--- config.mk ---
export PLATFORM = ihp-sg13g2
export DESIGN_NAME = midi_uart_rx_flat
export DESIGN_NICKNAME = d
export VERILOG_FILES = /design/src/rtl/midi_pkg.sv /design/src/rtl/midi_uart_rx_if.sv /design/src/rtl/midi_sync2.sv /design/src/rtl/midi_uart_rx.sv /design/src/flat_wrapper.sv
export SDC_FILE = /design/constraint.sdc
export NUM_CORES = 1
export LEC_CHECK = 0
export BUFFER_PORTS_ARGS = -buffer_cell sg13g2_buf_2
export CAP_MARGIN = 20
export CORE_MARGIN = 30
export CORE_UTILIZATION = 60
export CTS_CLUSTER_SIZE = 5
export DETAILED_ROUTE_END_ITERATION = 8
export GPL_TIMING_DRIVEN = 0
export PLACE_DENSITY = 0.92
export SYNTH_ARGS = -nofsm -noshare
export SYNTH_HDL_FRONTEND = slang
export SYNTH_SLANG_ARGS = --single-unit
--- constraint.sdc ---
create_clock -name clk -period 1.7 [get_ports clk]
set_input_delay 0.34 -clock clk [delete_from_list [all_inputs] [get_ports clk]]
set_output_delay 0.34 -clock clk [all_outputs]
set_load 0.005 [all_outputs]
--- src/rtl/midi_pkg.sv ---
// Shared MIDI definitions: line-state encodings (common with the TX path),
// baud constant, default oversampling ratio and a 2-of-3 vote helper.
package midi_pkg;

    localparam int unsigned MIDI_BAUD      = 32'd31250;
    localparam int unsigned OVERSAMPLE_DEF = 32'd8;

    typedef enum logic [1:0] {
        ST_IDLE  = 2'd0,
        ST_START = 2'd1,
        ST_DATA  = 2'd2,
        ST_STOP  = 2'd3
    } midi_state_e;

    // 2-of-3 majority vote used to reject single-cycle line noise
    function automatic logic maj3(input logic a, input logic b, input logic c);
        return (a & b) | (a & c) | (b & c);
    endfunction

endpackage

--- src/rtl/midi_uart_rx_if.sv ---
// Receive-FIFO write port of the MIDI receiver.
// master: the receiver (drives data/strobe), slave: the FIFO (drives ready).
interface midi_uart_rx_if;
    logic [7:0] data_o;
    logic       fifo_wr;
    logic       fifo_full_n;

    modport master (output data_o, output fifo_wr, input  fifo_full_n);
    modport slave  (input  data_o, input  fifo_wr, output fifo_full_n);
endinterface

--- src/rtl/midi_sync2.sv ---
// Two-flop synchroniser for an asynchronous single-bit input.
// RST_VAL selects the value both flops take in reset (idle level of the line).
module midi_sync2 #(
    parameter logic RST_VAL = 1'b1
) (
    input  logic clk,
    input  logic reset,
    input  logic i_d,
    output logic o_q
);

    logic r_meta;
    logic r_sync;

    // Two-stage capture of the asynchronous input
    always_ff @(posedge clk or posedge reset) begin
        if (reset) begin
            r_meta <= RST_VAL;
            r_sync <= RST_VAL;
        end else begin
            r_meta <= i_d;
            r_sync <= r_meta;
        end
    end

    assign o_q = r_sync;

endmodule

--- src/rtl/midi_uart_rx.sv ---
// MIDI 8N1 serial receiver. Oversamples the MIDI IN line, deserialises
// start + 8 data (LSB first) + stop, and writes good bytes to the receive FIFO.
// Build option: define MIDI_RX_MAJORITY_EN to take each bit as a 2-of-3 vote
// around mid-bit (decision one phase later); otherwise a single mid-bit sample.
module midi_uart_rx
    import midi_pkg::*;
#(
    parameter int unsigned OVERSAMPLE = OVERSAMPLE_DEF
) (
    input  logic                  clk,
    input  logic                  reset,
    input  logic                  rx_i,
    input  logic                  err_clr,
    output logic                  frame_err,
    output logic                  overrun_o,
    output logic                  busy_o,
    midi_uart_rx_if.master        fifo
);

    localparam int unsigned PW = (OVERSAMPLE > 32'd1) ? $clog2(OVERSAMPLE) : 32'd1;

    localparam logic [PW-1:0] PH_ZERO = PW'(32'd0);
    localparam logic [PW-1:0] PH_ONE  = PW'(32'd1);
    localparam logic [PW-1:0] PH_LAST = PW'(OVERSAMPLE - 32'd1);
    localparam logic [PW-1:0] PH_MID  = PW'(OVERSAMPLE / 32'd2);
`ifdef MIDI_RX_MAJORITY_EN
    localparam logic [PW-1:0] PH_PRE  = PW'(OVERSAMPLE / 32'd2 - 32'd1);
    localparam logic [PW-1:0] PH_DEC  = PW'(OVERSAMPLE / 32'd2 + 32'd1);
`else
    localparam logic [PW-1:0] PH_DEC  = PH_MID;
`endif

    // synchronised line and the bit value used at the decision phase
    logic w_rx_s;
    logic w_bit;

    // state and datapath registers
    midi_state_e   r_state;
    logic [PW-1:0] r_phase;
    logic [2:0]    r_bitcnt;
    logic [7:0]    r_shift;
    logic          r_brk;
    logic [7:0]    r_data;
    logic          r_wr;
    logic          r_ferr;
    logic          r_ovr;
    logic          r_busy;

    // next-state values
    midi_state_e   w_state_nxt;
    logic [PW-1:0] w_phase_nxt;
    logic [2:0]    w_bitcnt_nxt;
    logic [7:0]    w_shift_nxt;
    logic          w_brk_nxt;
    logic [7:0]    w_data_nxt;
    logic          w_wr_nxt;
    logic          w_ferr_nxt;
    logic          w_ovr_nxt;
    logic          w_busy_nxt;

    midi_sync2 #(
        .RST_VAL (1'b1)
    ) u_sync (
        .clk   (clk),
        .reset (reset),
        .i_d   (rx_i),
        .o_q   (w_rx_s)
    );

`ifdef MIDI_RX_MAJORITY_EN
    logic r_smp_pre;
    logic r_smp_mid;

    // Hold the two early votes; the third vote is the live line at PH_DEC
    always_ff @(posedge clk or posedge reset) begin
        if (reset) begin
            r_smp_pre <= 1'b1;
            r_smp_mid <= 1'b1;
        end else begin
            if (r_phase == PH_PRE) begin
                r_smp_pre <= w_rx_s;
            end
            if (r_phase == PH_MID) begin
                r_smp_mid <= w_rx_s;
            end
        end
    end

    assign w_bit = maj3(r_smp_pre, r_smp_mid, w_rx_s);
`else
    assign w_bit = w_rx_s;
`endif

    // State, counters, shift register and registered outputs
    always_ff @(posedge clk or posedge reset) begin
        if (reset) begin
            r_state  <= ST_IDLE;
            r_phase  <= PH_ZERO;
            r_bitcnt <= 3'd0;
            r_shift  <= 8'h00;
            r_brk    <= 1'b0;
            r_data   <= 8'h00;
            r_wr     <= 1'b0;
            r_ferr   <= 1'b0;
            r_ovr    <= 1'b0;
            r_busy   <= 1'b0;
        end else begin
            r_state  <= w_state_nxt;
            r_phase  <= w_phase_nxt;
            r_bitcnt <= w_bitcnt_nxt;
            r_shift  <= w_shift_nxt;
            r_brk    <= w_brk_nxt;
            r_data   <= w_data_nxt;
            r_wr     <= w_wr_nxt;
            r_ferr   <= w_ferr_nxt;
            r_ovr    <= w_ovr_nxt;
            r_busy   <= w_busy_nxt;
        end
    end

    // Frame sequencing: start check, data shift, stop decision and break wait
    always_comb begin
        w_state_nxt  = r_state;
        w_phase_nxt  = (r_phase == PH_LAST) ? PH_ZERO : (r_phase + PH_ONE);
        w_bitcnt_nxt = r_bitcnt;
        w_shift_nxt  = r_shift;
        w_brk_nxt    = r_brk;
        w_data_nxt   = r_data;
        w_wr_nxt     = 1'b0;
        w_ferr_nxt   = 1'b0;
        // a new overrun below overrides this clear
        w_ovr_nxt    = r_ovr & ~err_clr;

        case (r_state)
            ST_IDLE: begin
                w_brk_nxt = 1'b0;
                if (!w_rx_s) begin
                    // the detect cycle is start-bit phase 0
                    w_state_nxt = ST_START;
                    w_phase_nxt = PH_ONE;
                end else begin
                    w_phase_nxt = PH_ZERO;
                end
            end

            ST_START: begin
                if ((r_phase == PH_DEC) && w_bit) begin
                    w_state_nxt = ST_IDLE;
                    w_phase_nxt = PH_ZERO;
                end else if (r_phase == PH_LAST) begin
                    w_state_nxt  = ST_DATA;
                    w_bitcnt_nxt = 3'd0;
                end else begin
                    w_state_nxt = ST_START;
                end
            end

            ST_DATA: begin
                if (r_phase == PH_DEC) begin
                    w_shift_nxt = {w_bit, r_shift[7:1]};
                end else begin
                    w_shift_nxt = r_shift;
                end
                if (r_phase == PH_LAST) begin
                    if (r_bitcnt == 3'd7) begin
                        w_state_nxt = ST_STOP;
                    end else begin
                        w_bitcnt_nxt = r_bitcnt + 3'd1;
                    end
                end else begin
                    w_bitcnt_nxt = r_bitcnt;
                end
            end

            ST_STOP: begin
                if (r_brk) begin
                    // framing error seen: wait for the line to return high so
                    // a held break cannot look like a new start bit
                    if (w_rx_s) begin
                        w_state_nxt = ST_IDLE;
                        w_phase_nxt = PH_ZERO;
                        w_brk_nxt   = 1'b0;
                    end else begin
                        w_state_nxt = ST_STOP;
                    end
                end else if (r_phase == PH_DEC) begin
                    if (w_bit) begin
                        // leave at the decision so the next start edge resyncs
                        w_state_nxt = ST_IDLE;
                        w_phase_nxt = PH_ZERO;
                        if (fifo.fifo_full_n) begin
                            w_data_nxt = r_shift;
                            w_wr_nxt   = 1'b1;
                        end else begin
                            w_ovr_nxt  = 1'b1;
                        end
                    end else begin
                        w_ferr_nxt = 1'b1;
                        w_brk_nxt  = 1'b1;
                    end
                end else begin
                    w_state_nxt = ST_STOP;
                end
            end

            default: begin
                w_state_nxt = ST_IDLE;
                w_phase_nxt = PH_ZERO;
            end
        endcase

        w_busy_nxt = (w_state_nxt != ST_IDLE);
    end

    assign fifo.data_o  = r_data;
    assign fifo.fifo_wr = r_wr;
    assign frame_err    = r_ferr;
    assign overrun_o    = r_ovr;
    assign busy_o       = r_busy;

endmodule
--- src/flat_wrapper.sv ---
// flat-port wrapper written by rule: the top's interface ports become plain ports
module midi_uart_rx_flat import midi_pkg::*;
#(
    parameter int unsigned OVERSAMPLE = OVERSAMPLE_DEF
)
  (clk, reset, rx_i, err_clr, frame_err, overrun_o, busy_o, fifo_data_o, fifo_fifo_wr, fifo_fifo_full_n);
  midi_uart_rx_if fifo_i ();
  input  logic clk;
  input  logic reset;
  input  logic rx_i;
  input  logic err_clr;
  output logic frame_err;
  output logic overrun_o;
  output logic busy_o;
  output wire logic [$bits(fifo_i.data_o)-1:0] fifo_data_o;
  output wire logic [$bits(fifo_i.fifo_wr)-1:0] fifo_fifo_wr;
  input wire logic [$bits(fifo_i.fifo_full_n)-1:0] fifo_fifo_full_n;
  assign fifo_data_o = fifo_i.data_o;
  assign fifo_fifo_wr = fifo_i.fifo_wr;
  assign fifo_i.fifo_full_n = fifo_fifo_full_n;
  midi_uart_rx #(.OVERSAMPLE(OVERSAMPLE)) u_core (.clk(clk), .reset(reset), .rx_i(rx_i), .err_clr(err_clr), .frame_err(frame_err), .overrun_o(overrun_o), .busy_o(busy_o), .fifo(fifo_i));
endmodule
## Yosys cells after proc, flatten, opt, wreduce, memory -nomap -nowiden

Index checks and enable logic that the tools add are counted.

- Add/subtract/negate cells: 2
- Equality and inequality tests: 10
- Multiplexer cells: 38
- Bitwise logic cells: 3
- Reductions and logical operators: 8

Operator list:

| operator | count |
|---|---|
| 3-bit two-way mux | 9 |
| 2-bit two-way mux | 9 |
| 1-bit two-way mux | 16 |
| 5-bit AND reduction | 2 |
| 3-bit == test, second input constant | 3 |
| 3-bit case mux with 3 select lines | 1 |
| 2-bit case mux with 4 select lines | 1 |
| 3-bit by 1-bit adder with 3-bit output, second input constant | 2 |
| 3-bit case mux with 2 select lines | 1 |
| 2-bit nonzero test | 3 |
| 2-bit == test, second input constant | 2 |
| 2-bit by 1-bit inequality test with 1-bit output, second input constant | 2 |
| 2-bit inequality test, second input constant | 2 |
| 2-bit by 1-bit == test with 1-bit output, second input constant | 1 |
| 2-bit zero test | 1 |
| 1-bit inverter | 2 |
| 1-bit case mux with 2 select lines | 1 |
| 2-bit AND reduction | 1 |
| 1-bit bitwise AND | 1 |
| 1-bit logical AND | 1 |

- Register bits after elaboration: 31
- Output and inout port bits: 12
- Word-level logic and storage cells: 73

## Depth between registers and ports, before layout

Gate-level depths: netlist of the first run.

- Depth in word-level cells: 7
- Mapped depth: 6

## Hierarchy

From an unflattened synthesis of the first run, not the netlist that was laid out.

- Cells, all modules: 114
- Area total of the unflattened synthesis: 2449.4 um^2

Modules (own cells, without submodules):

| module | instances | cells an instance | area an instance (um^2) | sequential area each (um^2) |
|---|---|---|---|---|
| midi_uart_rx | 1 | 109 | 2329.6 | 1420.7 |
| midi_sync2 | 1 | 5 | 119.8 | 98.0 |

## Least setup slack after synthesis of the first run

OpenSTA, ideal clock, no wires.

- Kind: flip-flop to flip-flop
- From: reg u_core.r_phase[0]
- To: reg u_core.r_data[1], in the netlist u_core.fifo.data_o[1]
- Setup time: 122 ps
- Arrival time: 888 ps
- Required time: 1578 ps
- Path slack: 690 ps
- Cell stages (with the launch flop): 6
- Buffers on the path: 1
- Clock period less this slack: 1010 ps
- Cells stage by stage: dfrbpq_1 nor2_2 nand4_1 nor3_2 buf_8 mux2_1

- Longest elaborated chain between the ends: 2

RTL lines:

| element | RTL line | source |
|---|---|---|
| start: declaration | midi_uart_rx.sv:39 | `logic [PW-1:0] r_phase;` |
| start signal: assignment | midi_uart_rx.sv:109 | `r_phase <= w_phase_nxt;` |
| 3-bit == test | midi_uart_rx.sv:186 | `end else if (r_phase == PH_DEC) begin` |
| 5-bit AND reduction (no line) | - |  |
| end signal: assignment | midi_uart_rx.sv:113 | `r_data <= w_data_nxt;` |
| end: declaration | midi_uart_rx.sv:43 | `logic [7:0] r_data;` |

No other way between the ends.
A chain may end at the register's enable or synchronous reset.

## Worst setup path in the final report of the first run

- From: reg u_core.r_phase[2]
- To: reg u_core.r_data[6], in the netlist u_core.fifo.data_o[6]

The elaborated chain is that of the path after synthesis.

==> impl_metrics.json, run 1 <==
{
  "setup_ws_ns": 0.262,
  "power_density_mw_per_mm2": 653,
  "synthCells": 114,
  "tap_cells": 0,
  "synth_top_cell_by_area": "dfrbpq_1",
  "slew_headroom": 0.904,
  "critPathLaunchType": "flip-flop",
  "clock_skew_ns": 0.00943,
  "setup_viol": 0,
  "grt_max_degree": 9,
  "worstPathArrival_ns": 1.55,
  "cp_max_fo": 8,
  "vias": 974,
  "yosys_warnings": 1,
  "place.gp.congestion": 0.516,
  "root_buffer": "buf_2",
  "rsz0062_at_grt": "false",
  "ys_types": 22,
  "end_kind": "flip-flop",
  "slew_violations": 0,
  "grt-ovfl-total": 0,
  "ys_seq_area_frac": 0.632,
  "antenna_found_initial": 0,
  "fin_crit_ns": 1.44,
  "drtPass1Iterations": 4,
  "fin_nets": 156,
  "ir_drop_mv": 3.21,
  "drive_gt1_frac": 0.207,
  "hold_class": "flip-flop to flip-flop",
  "die_x_um": 123,
  "cts_hold_buf": 0,
  "drt_iter0_drc": 78,
  "maxCapViolCount": 0,
  "finalHoldViolCount": 0,
  "start_util": 0.632,
  "wirelength_mm": 4.10,
  "grt_pass1_vias": 991,
  "port_buffers": 16,
  "cts_buffer_depth": 2,
  "synth-seq-cells": 31,
  "yosys-top-cells-area": "dfrbpq_1, mux2_1, o21ai_1",
  "timing.final.crit_share": 0.846,
  "ant_nets": 0,
  "cts_resized": 0,
  "via_per_inst": 6.49,
  "total_leakage_power_nw": 86.9,
  "wire_per_inst_um": 27.3,
  "synth_top_cell_area_share": 0.632,
  "worst_pin_slew_ns": 0.241,
  "dpl.hpwl_mm": 3.15,
  "cts_tree": "built",
  "insertion_delay_ns": 0.24,
  "postCtsSetupRepairBufs": 0,
  "numClockSinks": 31,
  "io_pins": 17,
  "final_core_util": 0.712,
  "htree_levels": 3,
  "clk_pin_slew_ns": 0.05,
  "remaining_drc_errors": 0,
  "die_height_um": 123,
  "clock.fmax_mhz": 696,
  "cts_inserted_buffers": 9,
  "required_ns": 1.82,
  "area_growth_pct": 12.7,
  "preCtsSetupSlack_ns": 0.287,
  "crit_type": "flip-flop to flip-flop",
  "fin_setup_tns_ns": 0,
  "synth.avg_cell_area_um2": 21.1,
  "netlist_area_mm2": 0.00240,
  "n_antenna_cell": 0,
  "grt_pass1_wl_mm": 6.46,
  "rows": 16,
  "status": "completed",
  "synthesis.nets": 119,
  "core_area_mm2": 0.00380,
  "grtUsageTotal": 0.0386,
  "fanout_violations": 0,
  "dieArea_mm2": 0.0152
}
-- cell usage after synthesis --
cell type and instances:
a21oi_1 8, a221oi_1 2, a22oi_1 1, and3_1 1
buf_1 1, buf_2 3, buf_8 1, dfrbpq_1 31
inv_1 7, mux2_1 15, nand2_1 10, nand2b_1 4
nand3_1 2, nand4_1 3, nor2_1 5, nor2_2 1
nor2b_1 2, nor3_1 4, nor3_2 1, nor4_1 1
o21ai_1 10, or3_1 1
-- through the flow --
stage | area [µm²] | total power [mW] | cells | hold slack (ns)
6_report | 2710 | 1.77 | 150 | 0.196
5_1_grt | 2710 | 1.84 | 150 | 0.187
4_1_cts | 2710 | 1.78 | 150 | 0.195
3_5_place_dp | 2620 | 1.52 | 140 | 0.190
3_3_place_gp | 2550 | 1.47 | 130 | 0.186
2_1_floorplan | 2400 | 1.41 | 114 | 0.184
-- registers in the layout (all words and copies together), names as in the netlist --
| signal | count |
|---|---|
| u_core.r_brk | 1 |
| u_core.r_shift | 8 |
| u_core.busy_o | 1 |
| u_core.u_sync.o_q | 1 |
| u_core.fifo.fifo_wr | 1 |
| u_core.r_phase | 3 |
| u_core.fifo.data_o | 8 |
| u_core.frame_err | 1 |
| u_core.u_sync.r_meta | 1 |
| u_core.r_bitcnt | 3 |
| u_core.r_state | 2 |
| u_core.overrun_o | 1 |
-- cell usage in the layout, fill, tap and decap left out, types with 4 or more instances in the layout --
master / Yosys / final
buf_2: 3 / 28
nand2_1: 10 / 10
buf_1: 1 / 11
mux2_1: 15 / 15
nor2_1: 5 / 5
a21oi_1: 8 / 8
o21ai_1: 10 / 10
nand2b_1: 4 / 4
dfrbpq_1: 31 / 31
nor3_1: 4 / 4
inv_1: 7 / 8
-- critical path, cell delays in order, from the launching register on --
cell	delay (ns)
dfrbpq_1	0.18
buf_2	0.07
buf_1	0.14
nand4_1	0.24
nor3_2	0.14
buf_8	0.11
buf_1	0.21
mux2_1	0.23
-- path summary, 6_finish.rpt --
kind	startpoint	endpoint	slack (ns)	cells past startpoint
max in group asynchronous	reset	u_core.fifo.data_o[3]$_DFFE_PP0P_	0.68	5
setup reg to reg	u_core.r_phase[2]$_DFF_PP0_	u_core.fifo.data_o[6]$_DFFE_PP0P_	0.26	7
hold reg to reg	u_core.u_sync.r_meta$_DFF_PP1_	u_core.u_sync.o_q$_DFF_PP1_	0.20	0
hold / removal	u_core.u_sync.r_meta$_DFF_PP1_	u_core.u_sync.o_q$_DFF_PP1_	0.20	0
setup / recovery	u_core.r_phase[2]$_DFF_PP0_	u_core.fifo.data_o[6]$_DFFE_PP0P_	0.26	7
min in group asynchronous	reset	u_core.r_shift[3]$_DFFE_PP0P_	0.48	3
-- metal layers --
| layer | vias to the layer above | wire length (µm) | global-route usage |
|---|---|---|---|
| Metal1 | 492 | - | - |
| Metal2 | 440 | 2160 | 0.102 |
| Metal3 | 42 | 1720 | 0.0570 |
| Metal4 | 0 | 215 | 0.000889 |
| Metal5 | - | 0 | 0 |
-- logic make-up after synthesis --
logic type / share of synthesized area
AND/OR/NAND/NOR: 0.131
AO/OA/AOI/OAI: 0.0845
flip-flops: 0.632
multiplexers: 0.113
buffers and inverters: 0.0400
-- area by class of cell --
cell class	count	area (µm²)
clock inverter	1	5.44
inverter	7	38.1
fill	157	1090
timing repair buffer	26	218
multi-input combinational	71	789
buffer	5	58.1
clock buffer	9	81.6
sequential	31	1520
-- where the power goes --
group          switching (mW)  internal, mW  total, mW
combinational           0.186         0.126      0.312
sequential             0.0592          1.13       1.19
clock                   0.158         0.105      0.263
(Power assumes the default switching activity.)
==> inputs of run 2 (changes only) <==
--- a/config.mk
+++ b/config.mk
@@ -8,11 +8,11 @@
 export BUFFER_PORTS_ARGS = -buffer_cell sg13g2_buf_2
 export CAP_MARGIN = 20
 export CORE_MARGIN = 30
-export CORE_UTILIZATION = 60
+export CORE_UTILIZATION = 50
 export CTS_CLUSTER_SIZE = 5
 export DETAILED_ROUTE_END_ITERATION = 8
 export GPL_TIMING_DRIVEN = 0
-export PLACE_DENSITY = 0.92
+export PLACE_DENSITY = 0.83
 export SYNTH_ARGS = -nofsm -noshare
 export SYNTH_HDL_FRONTEND = slang
 export SYNTH_SLANG_ARGS = --single-unit
==> constraint.sdc (replaced) <==
create_clock -name clk -period 1.2 [get_ports clk]
set_input_delay 0.24 -clock clk [delete_from_list [all_inputs] [get_ports clk]]
set_output_delay 0.24 -clock clk [all_outputs]
set_load 0.005 [all_outputs]
==> run 2 against run 1 <==
Against the previous run:
- clock skew up 0.0032 ns
- clock power up 39%
- worst setup slack worse by 0.21 ns
- count of clock-buffer cells in the layout unchanged
- final area up 1.5%
- first-iteration DRC count down 53%
- register-to-register slack worse by 0.21 ns
- core utilization down 12 points
- hold slack worse by 0.083 ns
- non-clock buffer count up 2
- sequential power up 42%
- sequential cell count unchanged
- critical endpoint is now u_core.fifo.data_o[1]$_DFFE_PP0P_
- largest power group unchanged
==> impl_metrics.json, run 2 (synthesis results as in run 1) <==
{
  "status": "completed",
  "wirelength_mm": 4.13,
  "drt_iter0_drc": 37,
  "final_common_cell": "dfrbpq_1",
  "r2r_cells": 7,
  "core_area_mm2": 0.00467,
  "required_ns": 1.31,
  "clk_pin_slew_ns": 0.05,
  "clock_skew_ns": 0.0126,
  "critPathLaunchType": "flip-flop",
  "total_leakage_power_nw": 139,
  "min_from": "rx_i",
  "numClockSinks": 31,
  "tap_cells": 0,
  "grt_max_degree": 9,
  "start_util": 0.515,
  "metal4_length_um": 181,
  "worst_pin_slew_ns": 0.226,
  "finalHoldViolCount": 0,
  "cts_tree": "built",
  "cts_buffer_depth": 2,
  "slew_headroom": 0.910,
  "fanout_violations": 0,
  "die_height_um": 129,
  "crit_type": "flip-flop to flip-flop",
  "end_kind": "flip-flop",
  "dieArea_mm2": 0.0167,
  "reg2reg_slack_ns": 0.05,
  "area_growth_pct": 14.4,
  "insertion_delay_ns": 0.23,
  "final_core_util": 0.589,
  "place.gp.congestion": 0.500,
  "wire_per_inst_um": 27.1,
  "fin_crit_ns": 1.15,
  "hold_end": "u_core.u_sync.r_meta$_DFF_PP1_",
  "worstPathArrival_ns": 1.26,
  "metal2_length_mm": 2.29,
  "drive_gt1_frac": 0.230,
  "grt_pass1_wl_mm": 6.21,
  "n_antenna_cell": 0,
  "dpl.hpwl_mm": 3.08,
  "final_cell_mix": "dfrbpq_1, buf_2, mux2_1",
  "via_per_inst": 6.71,
  "grt_pass1_vias": 972,
  "cts_hold_buf": 0,
  "timing.rr.start": "u_core.r_phase[2]$_DFF_PP0_",
  "ant_nets": 0,
  "grtUsageTotal": 0.0355,
  "wl_metal3_mm": 1.66,
  "ir_drop_mv": 7.32,
  "io_pins": 17,
  "vias": 1020,
  "reg2reg_to": "u_core.fifo.data_o[1]$_DFFE_PP0P_",
  "root_buffer": "buf_2",
  "cp_max_fo": 8,
  "fin_nets": 158,
  "htree_levels": 3,
  "timing.final.crit_share": 0.956,
  "slew_violations": 0,
  "cts_inserted_buffers": 9,
  "port_buffers": 16,
  "drtPass1Iterations": 4,
  "die_x_um": 129,
  "remaining_drc_errors": 0,
  "antenna_found_initial": 0,
  "power.total_mw": 2.55,
  "hold_class": "primary input to flip-flop",
  "grt-ovfl-total": 0,
  "setup_viol": 0,
  "hold-worst-slack_ns": 0.114,
  "power_density_mw_per_mm2": 928,
  "placed_area_mm2": 0.00261,
  "rsz0062_at_grt": "false",
  "clock.fmax_mhz": 871,
  "design_area_mm2": 0.00275,
  "maxCapViolCount": 0,
  "rows": 18,
  "hold_depth": 2
}
## run 2: changes by cell type in the layout (fill, tap and decap cells not counted)
| cell | previous run | this run |
|---|---|---|
| buf_2 | 28 | 29 |
| inv_1 | 8 | 7 |
| buf_8 | 1 | 2 |
| buf_4 | 0 | 1 |
| buf_1 | 11 | 10 |
| inv_2 | 0 | 1 |
## run 2: area by class of cell
| class | instances | area, µm² |
|---|---|---|
| Buffer | 5 | 58.1 |
| Clock buffer | 9 | 81.6 |
| Clock inverter | 1 | 5.44 |
| Fill cell | 222 | 1920 |
| Inverter | 7 | 39.9 |
| Multi-Input combinational cell | 71 | 789 |
| Sequential cell | 31 | 1520 |
| Timing Repair Buffer | 28 | 258 |
## run 2: what timing repair did
action | CTS | global route
pin swaps | 2 | 2
endpoints found under the setup margin | 15 | 15
setup buffers | 3 | 0
resized for setup | 4 | 3
## run 2: metal layers
layer | global-route usage | vias to the layer above | share of wire
Metal4 | 0 | 0 | 0.044
Metal5 | 0 | - | 0
Metal1 | - | 500 | -
Metal3 | 0.0493 | 47 | 0.40
Metal2 | 0.0985 | 473 | 0.55
## run 2: critical path: stages, from the launching register on
cell and delay (ns):
dfrbpq_1 0.18, buf_2 0.07, buf_4 0.11, nand4_1 0.18, nor3_2 0.15, buf_8 0.10, buf_8 0.08, mux2_1 0.16
## run 2: stage by stage
stage          setup slack (ns)  TNS [ns]  cells
5_1_grt                  0.0126         0    152
3_5_place_dp             -0.204     -1.57    139
4_1_cts                  0.0390         0    152
2_1_floorplan             0.190         0    114
3_3_place_gp            -0.0205    -0.486    130
6_report                 0.0525         0    152
## run 2: where the power goes
group          total, mW  internal, mW  switching [mW]
Sequential          1.69          1.61          0.0774
Combinational      0.500         0.203           0.297
Clock              0.366         0.149           0.217
Total               2.55          1.96           0.592
## run 2: worst max path at each step
stage                           startpoint                                 to  slack, ns
6_report       u_core.r_phase[2]$_DFF_PP0_  u_core.fifo.data_o[1]$_DFFE_PP0P_       0.05
3_5_place_dp   u_core.r_phase[0]$_DFF_PP0_  u_core.fifo.data_o[3]$_DFFE_PP0P_      -0.20
4_1_cts        u_core.r_state[0]$_DFF_PP0_      u_core.r_shift[5]$_DFFE_PP0P_       0.04
2_1_floorplan  u_core.r_phase[0]$_DFF_PP0_  u_core.fifo.data_o[1]$_DFFE_PP0P_       0.19
3_3_place_gp                         reset         u_core.overrun_o$_DFF_PP0_      -0.02
5_1_grt        u_core.r_phase[2]$_DFF_PP0_  u_core.fifo.data_o[3]$_DFFE_PP0P_       0.01
==> inputs of run 3 (changes only) <==
--- a/config.mk
+++ b/config.mk
@@ -8,11 +8,11 @@
 export BUFFER_PORTS_ARGS = -buffer_cell sg13g2_buf_2
 export CAP_MARGIN = 20
 export CORE_MARGIN = 30
-export CORE_UTILIZATION = 50
+export CORE_UTILIZATION = 35
 export CTS_CLUSTER_SIZE = 5
 export DETAILED_ROUTE_END_ITERATION = 8
 export GPL_TIMING_DRIVEN = 0
-export PLACE_DENSITY = 0.83
+export PLACE_DENSITY = 0.63
 export SYNTH_ARGS = -nofsm -noshare
 export SYNTH_HDL_FRONTEND = slang
 export SYNTH_SLANG_ARGS = --single-unit
==> constraint.sdc (replaced) <==
create_clock -name clk -period 1 [get_ports clk]
set_input_delay 0.2 -clock clk [delete_from_list [all_inputs] [get_ports clk]]
set_output_delay 0.2 -clock clk [all_outputs]
set_load 0.005 [all_outputs]
==> run 3 against run 2 <==
Against the previous run:
- non-clock buffer count rose by 8
- combinational power grew 28%
- sequential cell count is the same
- maximum frequency grew 17%
- power is 29% higher
- die area rose by 22%
- register-to-register slack got worse by 0.04 ns
- wire length is 6.5% lower
- via count down 5.8%
- core utilization fell by 15 points
- global-route usage down 0.70 points
- largest cell class unchanged
==> impl_metrics.json, run 3 (synthesis results as in run 1) <==
{
  "status": "completed",
  "drt_iter0_drc": 34,
  "cp_max_fo": 8,
  "cts_inserted_buffers": 9,
  "ir_drop_mv": 6.96,
  "busiest_layer": "Metal2",
  "end_kind": "flip-flop",
  "clk_pin_slew_ns": 0.04,
  "worstPathArrival_ns": 1.08,
  "dpl.hpwl_mm": 2.88,
  "numClockSinks": 31,
  "wire_per_inst_um": 24.1,
  "power_density_mw_per_mm2": 1140,
  "total_leakage_power_nw": 244,
  "remaining_drc_errors": 0,
  "hold_class": "primary input to flip-flop",
  "preCtsSetupSlack_ns": -0.387,
  "crit_path_max_incr_delay_ns": 0.20,
  "port_buffers": 16,
  "setup_ws_ns": 0.0154,
  "metal2_length_mm": 2.16,
  "grt_pass1_vias": 974,
  "vias": 961,
  "finalHoldViolCount": 0,
  "crit_type": "flip-flop to flip-flop",
  "p_int_mw": 2.58,
  "grtUsageTotal": 0.0285,
  "grt_use_metal4": 0,
  "switching_share": 0.215,
  "die_x_um": 143,
  "rows": 21,
  "nFillCells": 392,
  "crit_buf_inv": 1,
  "clkPwrFrac": 0.183,
  "cts_buffer_depth": 2,
  "critPathTopFamily": "simple AND/OR/NAND/NOR gates",
  "drive_gt1_frac": 0.244,
  "io_pins": 17,
  "root_buffer": "buf_4",
  "dp_cells": 141,
  "dieArea_mm2": 0.0204,
  "place.gp.congestion": 0.489,
  "seqPwrFrac": 0.622,
  "hold-worst-slack_ns": 0.0904,
  "via_per_inst": 6.01,
  "metal4_length_um": 102,
  "final_cells": 160,
  "required_ns": 1.10,
  "final_common_cell": "dfrbpq_1",
  "grtUsagemetal3": 0.0419,
  "grt_max_degree": 9,
  "insertion_delay_ns": 0.21,
  "setup_viol": 0,
  "core_area_mm2": 0.00655,
  "hold_depth": 2,
  "wl_metal3_mm": 1.60,
  "area_growth_pct": 20.2,
  "worst_pin_slew_ns": 0.224,
  "grtUsagemetal2": 0.0759,
  "timing.final.crit_share": 0.985,
  "slew_violations": 0,
  "start_util": 0.367,
  "drtPass1Iterations": 4,
  "fin_nets": 166,
  "n_antenna_cell": 0,
  "cts_tree": "built",
  "r2r_cells": 5,
  "clock_skew_ns": 0.00241,
  "wirelength_mm": 3.86,
  "antenna_found_initial": 0,
  "pwr-share-comb": 0.195,
  "grt_pass1_wl_mm": 6.13,
  "final_cell_mix": "dfrbpq_1, buf_1, buf_2",
  "critPathLaunchType": "flip-flop",
  "grt-ovfl-total": 0,
  "slew_headroom": 0.911,
  "clock.fmax_mhz": 1020,
  "htree_levels": 3,
  "tap_cells": 0,
  "crit_chain": "nor2_2 > nand4_1 > nor3_2 > buf_8 > mux2_1",
  "ant_nets": 0,
  "cp.depth": 5,
  "die_height_um": 143,
  "maxCapViolCount": 0,
  "fin_crit_ns": 0.985,
  "p_sw_mw": 0.706,
  "rsz0062_at_grt": "true",
  "slowest_stage": "dfrbpq_2",
  "fanout_violations": 0
}
run 3: cell types whose count changed in the layout (fill, tap and decap cells not counted):
cell / before / now
buf_1: 10 / 19
buf_2: 29 / 18
buf_4: 1 / 9
buf_8: 2 / 4
dfrbpq_1: 31 / 27
dfrbpq_2: 0 / 4
nor2b_1: 2 / 1
nor2b_2: 0 / 1
run 3: repair_timing:
action,4_1_cts,5_1_grt
hold buffers,0,0
endpoints found under the setup margin,16,18
pin swaps,4,5
resized for setup,15,5
endpoints found under the hold margin,0,0
setup buffers,10,6
run 3: worst paths after layout:
path / endpoint / from / slack, ns
worst max-delay path: u_core.fifo.data_o[0]$_DFFE_PP0P_ / u_core.r_phase[0]$_DFF_PP0_ / 0.02
worst min-delay path: u_core.u_sync.r_meta$_DFF_PP1_ / rx_i / 0.09
worst max register to register: u_core.fifo.data_o[0]$_DFFE_PP0P_ / u_core.r_phase[0]$_DFF_PP0_ / 0.02
worst min register to register: u_core.u_sync.o_q$_DFF_PP1_ / u_core.u_sync.r_meta$_DFF_PP1_ / 0.20
max in group asynchronous: u_core.frame_err$_DFF_PP0_ / reset / 0.26
min in group asynchronous: u_core.r_state[0]$_DFF_PP0_ / reset / 0.33
run 3: cell type report:
cell class              instances  area, µm²  share of cell area
clock inverters                 1       5.44             0.00188
repair buffers                 39        379               0.131
clock buffers                   9        131              0.0452
flip-flops and latches         31       1530               0.528
multi-input cells              71        793               0.274
inverters                       7       39.9              0.0138
plain buffers                   2       16.3             0.00565
run 3: routing by layer:
| metal | vias to the layer above | share of wire |
|---|---|---|
| Metal2 | 424 | 0.56 |
| Metal1 | 516 | - |
| Metal5 | - | 0 |
| Metal4 | 0 | 0.026 |
| Metal3 | 21 | 0.41 |
run 3: power groups by stage:
stage | registers (mW) | logic (mW) | clock network (mW)
2_1_floorplan | 2.02 | 0.379 | 0
3_3_place_gp | 2.04 | 0.483 | 0
3_5_place_dp | 2.04 | 0.524 | 0
6_report | 2.05 | 0.642 | 0.602
5_1_grt | 2.06 | 0.719 | 0.686
4_1_cts | 2.04 | 0.594 | 0.633
run 3: worst reg2reg max path, delay by kind of cell, from the launching register on:
kind / cells / stage delay, ns
AND/OR/NAND/NOR: 3 / 0.39
flip-flops: 1 / 0.20
multiplexers: 1 / 0.16
buffers and inverters: 1 / 0.12
run 3: stage by stage:
step	TNS (ns)	utilization	area [µm²]	power, mW
after floorplan	0	-	2400	2.40
after global placement	-6.82	0.389	2550	2.52
final	0	0.441	2890	3.29
after detailed placement	-4.28	0.401	2630	2.57
after CTS	-0.153	0.435	2850	3.27
after global routing	-0.441	0.441	2890	3.46
